`src/rtl/pad_bus_bridge.sv`:
```
// pad_bus_bridge: synchronises the async nibble-wide pad register bus and bridges it to a word-wide core register port.
module pad_bus_bridge #(
  parameter int ADDR_W      = 3,
  parameter int NIB_W       = 4,
  parameter int WORD_W      = 16,
  parameter int SYNC_STAGES = 2,
  parameter int RD_TIMEOUT  = 15
) (
  input  logic              clk,
  input  logic              rst_n,
  input  logic              read,
  input  logic              write,
  input  logic [ADDR_W-1:0] address,
  input  logic [NIB_W-1:0]  data_in,
  output logic [NIB_W-1:0]  data_out,
  output logic              core_wr_en,
  output logic [ADDR_W-1:0] core_wr_addr,
  output logic [WORD_W-1:0] core_wr_data,
  output logic              core_rd_en,
  output logic [ADDR_W-1:0] core_rd_addr,
  input  logic [WORD_W-1:0] core_rd_data,
  input  logic              core_rd_valid,
  output logic              busy,
  output logic              proto_err
);
  localparam int NNIB = WORD_W / NIB_W;
  localparam int CW   = NNIB > 1 ? $clog2(NNIB) : 1;
  localparam int TW   = $clog2(RD_TIMEOUT + 1);
  localparam int SW   = 2 + ADDR_W + NIB_W;
  typedef enum logic {IDLE, WAIT} state_t;
  state_t                         state_q, state_d;
  logic [SYNC_STAGES-1:0][SW-1:0] sync_q, sync_d;
  logic [1:0]                     prev_q, prev_d;
  logic [ADDR_W-1:0]              wr_addr_q, wr_addr_d, rd_addr_q, rd_addr_d;
  logic [WORD_W-1:0]              wr_buf_q, wr_buf_d, rd_buf_q, rd_buf_d;
  logic [CW-1:0]                  wr_cnt_q, wr_cnt_d, rd_cnt_q, rd_cnt_d;
  logic [TW-1:0]                  tmo_q, tmo_d;
  logic [NIB_W-1:0]               data_out_q, data_out_d;
  logic                           wr_en_q, wr_en_d, rd_en_q, rd_en_d, err_q, err_d;
  logic                           s_rd, s_wr, rd_edge, wr_edge, wr_new, wr_done;
  logic [ADDR_W-1:0]              s_addr;
  logic [NIB_W-1:0]               s_din;
  logic [CW-1:0]                  wr_base_cnt;
  logic [WORD_W-1:0]              wr_base, rd_shift;
  assign {s_rd, s_wr, s_addr, s_din} = sync_q[SYNC_STAGES-1];
  assign rd_edge      = s_rd & ~prev_q[1];
  assign wr_edge      = s_wr & ~prev_q[0];
  assign data_out     = data_out_q;
  assign core_wr_en   = wr_en_q;
  assign core_wr_addr = wr_addr_q;
  assign core_wr_data = wr_buf_q;
  assign core_rd_en   = rd_en_q;
  assign core_rd_addr = rd_addr_q;
  assign busy         = state_q == WAIT;
  assign proto_err    = err_q;
  always_comb begin
    sync_d      = {sync_q[SYNC_STAGES-2:0], read, write, address, data_in};
    prev_d      = {s_rd, s_wr};
    state_d     = state_q;
    wr_addr_d   = wr_addr_q;
    wr_buf_d    = wr_buf_q;
    wr_cnt_d    = wr_cnt_q;
    rd_addr_d   = rd_addr_q;
    rd_buf_d    = rd_buf_q;
    rd_cnt_d    = rd_cnt_q;
    tmo_d       = tmo_q;
    data_out_d  = data_out_q;
    wr_en_d     = 1'b0;
    rd_en_d     = 1'b0;
    err_d       = err_q;
    wr_new      = wr_cnt_q == '0 || s_addr != wr_addr_q;
    wr_base     = wr_new ? '0 : wr_buf_q;
    wr_base_cnt = wr_new ? '0 : wr_cnt_q;
    wr_done     = wr_base_cnt == CW'(NNIB - 1);
    rd_shift    = rd_buf_q >> NIB_W;
    if (wr_edge) begin
      err_d     = err_q | (wr_cnt_q != '0 && s_addr != wr_addr_q);
      wr_addr_d = s_addr;
      wr_buf_d  = (wr_base >> NIB_W) | (WORD_W'(s_din) << (WORD_W - NIB_W));
      wr_cnt_d  = wr_done ? '0 : wr_base_cnt + CW'(1);
      wr_en_d   = wr_done;
    end
    if (rd_edge && wr_edge)
      err_d = 1'b1;
    if (state_q == IDLE) begin
      if (rd_edge && !wr_edge) begin
        if (rd_cnt_q == '0 || s_addr != rd_addr_q) begin
          rd_addr_d = s_addr;
          rd_en_d   = 1'b1;
          tmo_d     = '0;
          state_d   = WAIT;
        end else begin
          rd_buf_d   = rd_shift;
          data_out_d = rd_shift[NIB_W-1:0];
          rd_cnt_d   = rd_cnt_q == CW'(NNIB - 1) ? '0 : rd_cnt_q + CW'(1);
        end
      end
    end else begin
      tmo_d = tmo_q + TW'(1);
      if (rd_edge)
        err_d = 1'b1;
      // valid coincident with the request pulse is stale and must not complete the fetch
      if (core_rd_valid && !rd_en_q) begin
        rd_buf_d   = core_rd_data;
        data_out_d = core_rd_data[NIB_W-1:0];
        rd_cnt_d   = CW'(NNIB > 1 ? 1 : 0);
        state_d    = IDLE;
      end else if (tmo_q == TW'(RD_TIMEOUT - 1)) begin
        rd_buf_d   = '1;
        data_out_d = '1;
        rd_cnt_d   = CW'(1);
        err_d      = 1'b1;
        state_d    = IDLE;
      end
    end
  end
  always_ff @(posedge clk or negedge rst_n) begin
    if (!rst_n) begin
      state_q    <= IDLE;
      sync_q     <= '0;
      prev_q     <= '0;
      wr_addr_q  <= '0;
      wr_buf_q   <= '0;
      wr_cnt_q   <= '0;
      rd_addr_q  <= '0;
      rd_buf_q   <= '0;
      rd_cnt_q   <= '0;
      tmo_q      <= '0;
      data_out_q <= '0;
      wr_en_q    <= 1'b0;
      rd_en_q    <= 1'b0;
      err_q      <= 1'b0;
    end else begin
      state_q    <= state_d;
      sync_q     <= sync_d;
      prev_q     <= prev_d;
      wr_addr_q  <= wr_addr_d;
      wr_buf_q   <= wr_buf_d;
      wr_cnt_q   <= wr_cnt_d;
      rd_addr_q  <= rd_addr_d;
      rd_buf_q   <= rd_buf_d;
      rd_cnt_q   <= rd_cnt_d;
      tmo_q      <= tmo_d;
      data_out_q <= data_out_d;
      wr_en_q    <= wr_en_d;
      rd_en_q    <= rd_en_d;
      err_q      <= err_d;
    end
  end
endmodule

```
`config.mk`:
```
export PLATFORM = ihp-sg13g2
export DESIGN_NAME = pad_bus_bridge
export DESIGN_NICKNAME = d
export VERILOG_FILES = /design/src/rtl/pad_bus_bridge.sv
export SDC_FILE = /design/constraint.sdc
export NUM_CORES = 1
export LEC_CHECK = 0
export BUFFER_PORTS_ARGS = -buffer_cell sg13g2_buf_2
export CORE_ASPECT_RATIO = 1.4
export CORE_MARGIN = 30
export CORE_UTILIZATION = 58
export CTS_CLUSTER_SIZE = 6
export DETAILED_ROUTE_END_ITERATION = 12
export GPL_TIMING_DRIVEN = 0
export PLACE_DENSITY = 0.85
export SKIP_CTS_REPAIR_TIMING = 1
export SLEW_MARGIN = 10
export SYNTH_ARGS = -nofsm -noshare
export SYNTH_HDL_FRONTEND = slang
export SYNTH_SLANG_ARGS = --single-unit
```
`constraint.sdc`:
```
create_clock -name clk -period 2.6 [get_ports clk]
set_input_delay 0.13 -clock clk [delete_from_list [all_inputs] [get_ports clk]]
set_output_delay 0.13 -clock clk [all_outputs]
set_load 0.05 [all_outputs]
```
==> out/results.ini, run 1 <==
[timing]
setup_violations=0
tightest_slew_ns=0.3145
final_hold_viol_count=0
layout_worst_path_cycle_share=0.5849
rsz0062_at_grt=no
setup_tns_ns=0
slew_headroom=0.8746
whs_ns=0.1036
max_freq_mhz=657.6
fanout_violations=1
slew_viol_final=0
layout_min_cycle_time_ns=1.521
fin_worst_skew_ns=0.004851

[clock_tree]
cts.clk_slew.worst_paths_ns=0.03
htree_num_levels=4
clock_latency_reported_for_the_late_side_of_the_worst_skew_pair_ns=0.33
cts_tree=built
cts.path.max_buffers=2
cts.sinks=70
cts_made_buffers=17
clock_root_cell=buf_4

[floorplan]
die_height_um=176.4
i_o_pins=58
fp-row-count=30
die_w_um=143.1
initial_core_util=0.5994
core-area_um2=9362
design.die.area_um2=25250
well_tap_count=0

[run_status]
failed_checks=fanout limit
status=finished, violations left

[global_route]
antenna_found_initial=0
metal4_resource_use_gr=0.002509
global_route_wire_length_before_repair_um=17090
most_used_layer_global_route=Metal2
global_route.usage.metal3=0.08887
grt_start_max_net_pins=17
via_count_of_the_first_global_routing_pass=2462
metal2_usage=0.1679
globalRouteTotalUtil=0.06276
grt-ovfl-total=0

[synthesis]
compound_gate_fraction_of_synth_area=0.1086
dominantRegCellSynth=dfrbpq_1
synthesis.yosys.warnings=1
synth_cells=283
synth.ff_latch_count=70
syn_avg_cell_area_um2=19.83
parity_gate_share_of_the_synthesized_area_counting_xor_and_xnor_cells=0.02328
synth.yosys.seq_area_share=0.6111
synth.mux.area_fraction=0.02910
synthesis.area_um2=5612
synth_largest_type_area_fraction=0.6111
count_of_distinct_cell_types_in_the_synthesized_netlist=34
netlist_top_cells_area=dfrbpq_1 (61%), nand2_1 (3.5%), a221oi_1 (3.4%), a21oi_1 (3.2%), o21ai_1 (3.2%)
main_combinational_cell_family_by_area_after_synthesis=simple AND/OR/NAND/NOR gates
synth_largest_area_cell=dfrbpq_1
synthSimpleGateAreaFrac=0.1672
mappedNetlistNets=311

[pwr]
power-per-cell-area_nw_per_um2=452.5
p_comb_frac=0.189
sw_ratio=0.2320
static-leakage-power_uw=0.2002
max-vdd-ir-drop_mv=4.578
seq_power_share=0.567
switchingPower_uw=733.0
p_int_uw=2427
share_clk_of_total_power=0.244

[setup_path]
worst-setup-path-type=flop to flop
worstSetupEndpointType=flop
worstPathRequired_ns=2.82
crit-reg2reg-launch=s_addr[0]
rr_worst_depth=8
worst_setup_path_startpoint=s_addr[0]
critical_path_peak_fanout=8
critical_path_arrival_ns=1.74
cp-start-kind=flop

[route]
via_per_inst=6.066
detailedRoute.firstPassIterationCount=4
drtAntennaViolNets=0
routedLengthmetal2_um=6181
routed_wire_length_per_instance_um=27.17
route.vias.total=2469
detail_route.drc_violations=0
detail_route.iter0.violations=172
wl_metal3_um=4364
length_of_routed_metal4_wiring_um=513
postRouteWirelength_um=11060

[final_layout]
layout.cells.most_common=dfrbpq_1
proportion_of_layout_cells_with_a_drive_suffix_above_1=0.2310
fillers=402
layoutNonFillerInstCount=407
final_nets=427
layout.area.seq_um2=3429
areaGrowthSynthToFinish_pct=24.44
antenna-diode-count=0
finish.instance_area_um2=6984
multi_input_gate_area_um2=1842
layout_common_cells=dfrbpq_1 (70), buf_2 (58), buf_1 (38), inv_1 (34), nand2_1 (27)

[place]
gp_congestion=0.5057
dp_hpwl_um=8574
dpl-instance-area_um2=6325
number_of_placed_instances_with_taps_included=367
io_buffer_count=57

[hold_path]
holdPathStages=4
min_path_type=primary input to flop
hp-start=core_rd_data[7]

[flow_run]
maxCapViolCount=0

==> layer usage <==
metal,share of wire,up-vias
Metal1,-,1276
Metal2,0.56,1097
Metal3,0.39,96
Metal4,0.046,0
Metal5,0,-
==> power by group through the flow <==
stage / sequential, uW / combinational (uW) / clock [uW]
2_1_floorplan: 1850 / 340 / 0
3_3_place_gp: 1800 / 542 / 0
3_5_place_dp: 1810 / 584 / 0
4_1_cts: 1790 / 590 / 782
5_1_grt: 1810 / 655 / 821
6_report: 1790 / 598 / 770
==> kinds of logic (layout without fill, tap and decap cells) <==
kind of cell | after synthesis | after routing
compound gates | 58 | 58
xor+xnor | 9 | 9
buf+inv | 43 | 167
flops | 70 | 70
mux | 9 | 9
simple gates | 94 | 94
==> worst max-delay path, cell delays in order, from the launching register on <==
cell and delay [ns]:
dfrbpq_1 0.23, xnor2_1 0.14, and4_1 0.18, buf_4 0.09
buf_1 0.19, buf_8 0.13, buf_1 0.16, a221oi_1 0.13
or3_1 0.15
==> layout make-up <==
cell class                      instances  area share
Sequential cell                        70      0.4910
Multi-Input combinational cell        170      0.2637
Timing Repair Buffer                   97      0.1325
Clock buffer                           17     0.05612
Buffer                                 18     0.02910
Inverter                               25     0.01975
Clock inverter                         10    0.007794
==> path summary, 6_finish.rpt <==
path | slack, ns | to
setup / recovery | 1.08 | rd_buf_q[9]
hold / removal | 0.10 | rd_buf_q[7]
setup reg to reg | 1.08 | rd_buf_q[9]
hold reg to reg | 0.19 | s_din[3]
max in group asynchronous | 1.85 | sync_d[13]
min in group asynchronous | 0.14 | wr_cnt_q[1]
==> cell usage after synthesis (2+ instances only) <==
library cell / number
xnor2_1: 4
nor2b_2: 2
xor2_1: 5
nand4_1: 2
nand2_1: 27
nor3_1: 9
inv_1: 24
buf_4: 3
nor2_1: 4
nor2b_1: 3
o21ai_1: 20
or3_1: 12
and3_1: 5
mux2_1: 9
or2_1: 3
buf_1: 11
nor3_2: 6
nand2b_2: 2
a21oi_1: 20
nand3_1: 8
dfrbpq_1: 70
and2_1: 3
nand2b_1: 3
a221oi_1: 13
buf_8: 3
a21o_1: 2
a22oi_1: 3
==> state kept, by name, summed over array words and instances, names as in the netlist <==
register,count
core_wr_data,16
rd_buf_q,16
sync_d,9
s_din,4
tmo_q,4
core_rd_addr,3
core_wr_addr,3
s_addr,3
prev_d,2
prev_q,2
rd_cnt_q,2
wr_cnt_q,2
busy,1
core_rd_en,1
core_wr_en,1
proto_err,1
==> stage by stage <==
| stage | setup slack [ns] | util | total power [uW] |
|---|---|---|---|
| floorplan | 1.440 | - | 2193 |
| global placement | 1.409 | 0.6547 | 2339 |
| detailed placement | 1.107 | 0.6756 | 2391 |
| CTS | 1.091 | 0.7233 | 3166 |
| global route | 0.9885 | 0.7459 | 3285 |
| finish | 1.079 | 0.7459 | 3160 |
(Power assumes the default switching activity.)
==> run 2: changes to the inputs <==
Settings changed: CORE_UTILIZATION 58 to 55, PLACE_DENSITY 0.85 to 0.81.
Clock period 2.6 ns to 1.45 ns, I/O delays scaled along.
==> run 2 against run 1 <==
  * The run still ends with fanout limit unresolved
  * Clock skew is 0.00097 ns lower
  * Power up 79%
  * First-iteration DRC count grew 13%
  * Cell area grew 0.26%
  * Sequential cell count stayed put
  * Core utilization shrank 4.3 points
  * Wire length fell by 3.9%
  * Setup slack worse by 0.99 ns
==> out/results.ini, run 2 (synthesis results as in run 1) <==
[route]
detailedRoute.firstPassIterationCount=5  ; +1
detail_route.iter0.violations=195  ; +13%
postRouteWirelength_um=10630  ; -3.9%
detail_route.drc_violations=0  ; unchanged
route.vias.total=2411  ; -2.3%
via_per_inst=5.895  ; -2.8%
routed_wire_length_per_instance_um=25.98  ; -4.4%
drtAntennaViolNets=0  ; unchanged

[floorplan]
well_tap_count=0  ; unchanged
core-area_um2=9956  ; +6.3%
initial_core_util=0.5637  ; -0.03572
fp-row-count=31  ; +3.3%
die_height_um=179.5  ; +1.8%
design.die.area_um2=26100  ; +3.4%
die_w_um=145.4  ; +1.6%
i_o_pins=58  ; unchanged

[setup_path]
critical_path_cell_count=8  ; unchanged
worstSetupEndpointType=flop
worst-setup-path-type=flop to flop
cp-start-kind=flop
worst_setup_path_startpoint=s_addr[2]
rr_worst_depth=8  ; unchanged
worstPathRequired_ns=1.66  ; -1.16 ns
critPathMaxStageDelay_ns=0.23  ; about the same
crit-reg2reg-launch=s_addr[2]
critical_path_arrival_ns=1.57  ; -0.17 ns
cell_with_the_most_instances_on_the_worst_path=buf_2
critical_path_buffers_and_inverters=4  ; unchanged
critical_path_capture_point=rd_buf_q[10]
critical_path_peak_fanout=8  ; unchanged
crit_slowest_cell=dfrbpq_1
path_cells=xnor2_1 > and4_1 > buf_4 > buf_2 > buf_8 > buf_2 > a221oi_1 > or3_1
critPathTopFamily=buffers and inverters
r2r-end=rd_buf_q[10]
reg2reg_slack_ns=0.09  ; -0.99 ns

[timing]
layout_min_cycle_time_ns=1.361  ; -0.1601 ns
slew_headroom=0.8826  ; +0.008032
rsz0062_at_grt=no
fin_worst_skew_ns=0.003884  ; -0.0009667 ns
max_freq_mhz=734.9  ; +12%
layout_worst_path_cycle_share=0.9384  ; +0.3535
setup_slack_ns=0.08933  ; -0.9899 ns
setup_violations=0  ; unchanged
final_hold_viol_count=0  ; unchanged
tightest_slew_ns=0.2944  ; -0.02014 ns
fanout_violations=1  ; unchanged
slew_viol_final=0  ; unchanged

[run_status]
status=finished, violations left
failed_checks=fanout limit

[global_route]
metal4_resource_use_gr=0  ; -0.002509
global_route.usage.metal3=0.07863  ; -0.01024
most_used_layer_global_route=Metal2
grt_start_max_net_pins=17  ; unchanged
grt-ovfl-total=0  ; unchanged
metal2_usage=0.1582  ; -0.009709
global_route_wire_length_before_repair_um=15910  ; -6.9%
via_count_of_the_first_global_routing_pass=2324  ; -5.6%
globalRouteTotalUtil=0.05655  ; -0.006217
antenna_found_initial=0  ; unchanged

[final_layout]
layout.core_utilization=0.7033  ; -0.04263
fillers=449  ; +12%
finish.instance_area_um2=7002  ; +0.26%
layout_common_cells=dfrbpq_1 (70), buf_2 (60), buf_1 (38), inv_1 (34), nand2_1 (27)
antenna-diode-count=0  ; unchanged
layoutNonFillerInstCount=409  ; +0.49%
areaGrowthSynthToFinish_pct=24.77
layout.cells.most_common=dfrbpq_1
proportion_of_layout_cells_with_a_drive_suffix_above_1=0.2347  ; +0.003761
final_nets=429  ; +0.47%

[clock_tree]
cts_tree=built
clock_root_cell=buf_4
cts.clk_slew.worst_paths_ns=0.03  ; about the same
cts.sinks=70  ; unchanged
cts.path.max_buffers=2  ; unchanged
htree_num_levels=4  ; unchanged
cts_made_buffers=17  ; unchanged
clock_latency_reported_for_the_late_side_of_the_worst_skew_pair_ns=0.33  ; about the same

[place]
dp_hpwl_um=8093  ; -5.6%
gp_congestion=0.5112  ; +1.1%
io_buffer_count=57  ; unchanged
dpl-instance-area_um2=6325  ; unchanged
number_of_placed_instances_with_taps_included=367  ; unchanged
dpl_worst_slack_ns=-0.03057  ; -1.138 ns

[pwr]
p_comb_frac=0.189  ; about the same
share_clk_of_total_power=0.242  ; -0.002
seq_power_share=0.569  ; +0.002
max-vdd-ir-drop_mv=4.878  ; +6.6%
sw_ratio=0.2289  ; -0.003078
p_int_uw=4356  ; +79%
switchingPower_uw=1293  ; +76%
p_total_uw=5649  ; +79%
static-leakage-power_uw=0.2354  ; +18%
power-per-cell-area_nw_per_um2=806.8  ; +78%

[hold_path]
min_path_type=primary input to flop

[flow_run]
maxCapViolCount=0  ; unchanged

[run 2: layer usage]
| metal | up-vias | wire (um) |
|---|---|---|
| Metal1 | 1273 | - |
| Metal2 | 1053 | 5832 |
| Metal3 | 85 | 4292 |
| Metal4 | 0 | 502 |
| Metal5 | - | 0 |
[run 2: through the flow]
step / hold slack [ns] / TNS (ns)
2_1_floorplan: 0.1047 / 0
3_3_place_gp: 0.1637 / 0
3_5_place_dp: 0.1639 / -0.1679
4_1_cts: -0.1881 / -0.3114
5_1_grt: 0.02871 / 0
6_report: 0.04573 / 0
[run 2: worst min path at each step]
stage	cells past startpoint	to	slack, ns	start
final	4	rd_buf_q[7]	0.05	core_rd_data[7]
after global routing	4	rd_buf_q[9]	0.03	core_rd_data[9]
after CTS	1	sync_d[15]	-0.19	address[2]
after detailed placement	1	sync_d[15]	0.16	address[2]
after global placement	1	sync_d[16]	0.16	write
after floorplan	0	sync_d[10]	0.10	data_in[1]
[run 2: power groups by stage]
stage / logic, uW / registers, uW / clock network [uW]
6_report: 1070 / 3210 / 1370
5_1_grt: 1160 / 3240 / 1470
4_1_cts: 1050 / 3220 / 1390
3_5_place_dp: 1040 / 3240 / 0
3_3_place_gp: 977 / 3220 / 0
2_1_floorplan: 609 / 3320 / 0
[run 2: area by class of cell]
type | count | area, um2 | area share
Sequential cell | 70 | 3429 | 0.4898
Clock buffer | 17 | 391.9 | 0.05597
Inverter | 25 | 137.9 | 0.01969
Multi-Input combinational cell | 170 | 1842 | 0.2630
Buffer | 18 | 203.2 | 0.02902
Clock inverter | 10 | 54.43 | 0.007774
Timing Repair Buffer | 99 | 943.5 | 0.1347
[run 2: tightest hold or removal path, cell delays in order]
cell and delay [ns]:
buf_2 0.05, nand2_1 0.04, a21oi_1 0.07, or3_1 0.08
==> run 3: changes to the inputs <==
Settings changed: ABC_AREA set to 1, BUFFER_PORTS_ARGS -buffer_cell sg13g2_buf_2 to unset, CORE_UTILIZATION 55 to 58, DONT_BUFFER_PORTS set to 1, PLACE_DENSITY 0.81 to 0.78.
==> run 3 against run 2 <==
  * The flow still finishes with violations (fanout limit)
  * Sequential cell count stayed put
  * Clock power is essentially flat
  * Synthesized area shrank 2.7%
  * Register-to-register slack barely moved
  * Combinational power decreased by 13%
  * Critical endpoint is now rd_buf_q[14]
  * Largest cell class unchanged
==> out/results.ini, run 3 <==
[pwr]
static-leakage-power_uw=0.2275  ; -3.4%
sw_ratio=0.2388  ; +0.009920
switchingPower_uw=1370  ; +6.0%
share_clk_of_total_power=0.237  ; -0.005
p_comb_frac=0.161  ; -0.028
p_total_uw=5739  ; +1.6%
max-vdd-ir-drop_mv=4.296  ; -12%
p_int_uw=4368  ; +0.29%
seq_power_share=0.602  ; +0.033
power-per-cell-area_nw_per_um2=898.3  ; +11%

[timing]
fin_worst_skew_ns=0.003156  ; -0.0007278 ns
setup_violations=0  ; unchanged
layout_worst_path_cycle_share=0.9333  ; -0.005109
whs_ns=0.004073  ; -0.04165 ns
layout_min_cycle_time_ns=1.353  ; -0.007408 ns
final_hold_viol_count=0  ; unchanged
fanout_violations=2  ; +1
slew_viol_final=0  ; unchanged
tightest_slew_ns=0.2763  ; -0.01813 ns
max_freq_mhz=739.0  ; +0.55%
setup_slack_ns=0.09673  ; +0.007408 ns
slew_headroom=0.8898  ; +0.007231

[route]
detail_route.iter0.violations=127  ; -35%
via_per_inst=5.832  ; -1.1%
postRouteWirelength_um=9984  ; -6.1%
detailedRoute.firstPassIterationCount=4  ; -1
route.vias.total=2146  ; -11%
detail_route.drc_violations=0  ; unchanged
routed_wire_length_per_instance_um=27.13  ; +4.4%
drtAntennaViolNets=0  ; unchanged

[final_layout]
antenna-diode-count=0  ; unchanged
layout.cells.most_common=dfrbpq_1
fillers=414  ; -7.8%
final_nets=388  ; -9.6%
layoutNonFillerInstCount=368  ; -10%
layout_common_cells=dfrbpq_1 (65), inv_1 (50), nand2_1 (49), o21ai_1 (36), nand2_2 (22)
proportion_of_layout_cells_with_a_drive_suffix_above_1=0.1848  ; -0.04994
layout.core_utilization=0.6904  ; -0.01291
areaGrowthSynthToFinish_pct=16.98

[synthesis]
synthesis.area_um2=5461  ; -2.7%
most_frequent_cell_after_synthesis=dfrbpq_1
syn_avg_cell_area_um2=17.73  ; -11%
synth_cells=308  ; +8.8%
synth.yosys.seq_area_share=0.6279  ; +0.01684
synth_largest_type_area_fraction=0.6279  ; +0.01684
netlist_top_cells_area=dfrbpq_1 (63%), nand2_1 (6.5%), o21ai_1 (6.0%), nand2_2 (4.4%), inv_1 (4.1%)
mappedNetlistNets=336  ; +8.0%
synth.ff_latch_count=70  ; unchanged
synth_largest_area_cell=dfrbpq_1
synth_commonest_cells=dfrbpq_1 (70), nand2_1 (49), inv_1 (41)
synthesis.yosys.warnings=1  ; unchanged
dominantRegCellSynth=dfrbpq_1
count_of_distinct_cell_types_in_the_synthesized_netlist=23  ; -32%

[floorplan]
design.die.area_um2=24830  ; -4.9%
die_height_um=174.8  ; -2.6%
die_w_um=142.0  ; -2.3%
core-area_um2=9253  ; -7.1%
i_o_pins=58  ; unchanged
fp-row-count=30  ; -3.2%
initial_core_util=0.5902  ; +0.02650
well_tap_count=0  ; unchanged

[hold_path]
worst_hold_path.endpoint=rd_buf_q[3]
min_path_type=primary input to flop
hp-start=core_rd_data[3]
holdPathStages=4  ; unchanged

[setup_path]
critical_path_arrival_ns=1.57  ; about the same
worstSetupEndpointType=flop
worst_setup_path_startpoint=core_rd_addr[0]
rr_worst_depth=13  ; +5
worst-setup-path-type=flop to flop
crit-reg2reg-launch=core_rd_addr[0]
critical_path_peak_fanout=8  ; unchanged
reg2reg_slack_ns=0.1  ; about the same
cp-start-kind=flop
r2r-end=rd_buf_q[14]
worstPathRequired_ns=1.67  ; about the same

[clock_tree]
cts_tree=built
clock_latency_reported_for_the_late_side_of_the_worst_skew_pair_ns=0.33  ; about the same
cts.clk_slew.worst_paths_ns=0.03  ; about the same
cts.sinks=70  ; unchanged
clock_root_cell=buf_4
cts.path.max_buffers=2  ; unchanged
htree_num_levels=4  ; unchanged
cts_made_buffers=17  ; unchanged

[global_route]
metal4_resource_use_gr=0  ; unchanged
globalRouteTotalUtil=0.05539  ; -0.001162
grt_start_max_net_pins=71  ; +54
most_used_layer_global_route=Metal2
global_route_wire_length_before_repair_um=14700  ; -7.6%
global_route.usage.metal3=0.08070  ; +0.002072
via_count_of_the_first_global_routing_pass=2053  ; -12%
antenna_found_initial=0  ; unchanged
grt-ovfl-total=0  ; unchanged
metal2_usage=0.1475  ; -0.01076

[place]
io_buffer_count=0  ; -100%
gp_congestion=0.5120  ; +0.16%
number_of_placed_instances_with_taps_included=323  ; -12%
dpl_worst_slack_ns=-0.2881  ; -0.2575 ns
dp_hpwl_um=7144  ; -12%

[flow_run]
maxCapViolCount=0  ; unchanged

[run_status]
failed_checks=fanout limit
status=finished, violations left

## run 3: cell types whose count changed in the layout (fill, tap and decap cells not counted), sizes merged, moves of 5 or more
cell / delta
a21oi: -5
nor3: -9
mux2: -5
or3: -12
o21ai: +16
nor2: +7
buf: -71
nand2: +43
nand3: +12
a221oi: -13
inv: +18
## run 3: logic make-up (layout without fill, tap and decap cells)
kind of cell / count (synthesis) / in the layout / synth area share
simple gates: 119 / 119 / 0.1890
flops: 70 / 70 / 0.6279
buf+inv: 59 / 119 / 0.07209
compound gates: 52 / 52 / 0.08704
xor+xnor: 4 / 4 / 0.01063
mux: 4 / 4 / 0.01329
## run 3: worst max-delay path, cell delays in order, from the launching register on
cell	delay, ns
dfrbpq_2	0.27
inv_1	0.06
nand2_1	0.04
nand2_1	0.07
nor2_2	0.09
nand3_1	0.11
nand2_2	0.08
buf_8	0.09
nand2_2	0.05
buf_4	0.10
buf_8	0.08
buf_4	0.11
nand2_2	0.04
nand2_2	0.04
## run 3: worst max-delay path by stage
stage	end	slack, ns	depth (start not counted)
2_1_floorplan	rd_buf_q[6]	0.31	10
3_3_place_gp	rd_buf_q[13]	0.11	10
3_5_place_dp	rd_buf_q[14]	-0.29	13
4_1_cts	rd_buf_q[14]	-0.31	13
5_1_grt	rd_buf_q[11]	-0.008	13
6_report	rd_buf_q[14]	0.1	13
## run 3: metal layers
metal | routed length, um | up-vias
Metal5 | 0 | -
Metal1 | - | 1142
Metal3 | 3940 | 44
Metal4 | 169 | 0
Metal2 | 5874 | 960
## run 3: stage by stage
stage          instance area, um2   TNS (ns)
6_report                     6389          0
3_5_place_dp                 5570     -2.782
5_1_grt                      6389  -0.009390
2_1_floorplan                5461          0
4_1_cts                      6017     -3.246
3_3_place_gp                 5461          0
## run 3: final cells by class
type | instances | area (um2) | area share
Multi-Input combinational cell | 179 | 1640 | 0.2567
Timing Repair Buffer | 33 | 468.1 | 0.07327
Sequential cell | 70 | 3438 | 0.5382
Clock buffer | 17 | 391.9 | 0.06135
Buffer | 16 | 156.0 | 0.02442
Inverter | 43 | 239.5 | 0.03749
Clock inverter | 10 | 54.43 | 0.008520
## run 3: power by group through the flow
stage / sequential, uW / combinational (uW) / clock, uW
2_1_floorplan: 3410 / 667 / 0
3_3_place_gp: 3460 / 774 / 0
3_5_place_dp: 3480 / 838 / 0
4_1_cts: 3450 / 844 / 1390
5_1_grt: 3490 / 1040 / 1460
6_report: 3450 / 927 / 1360
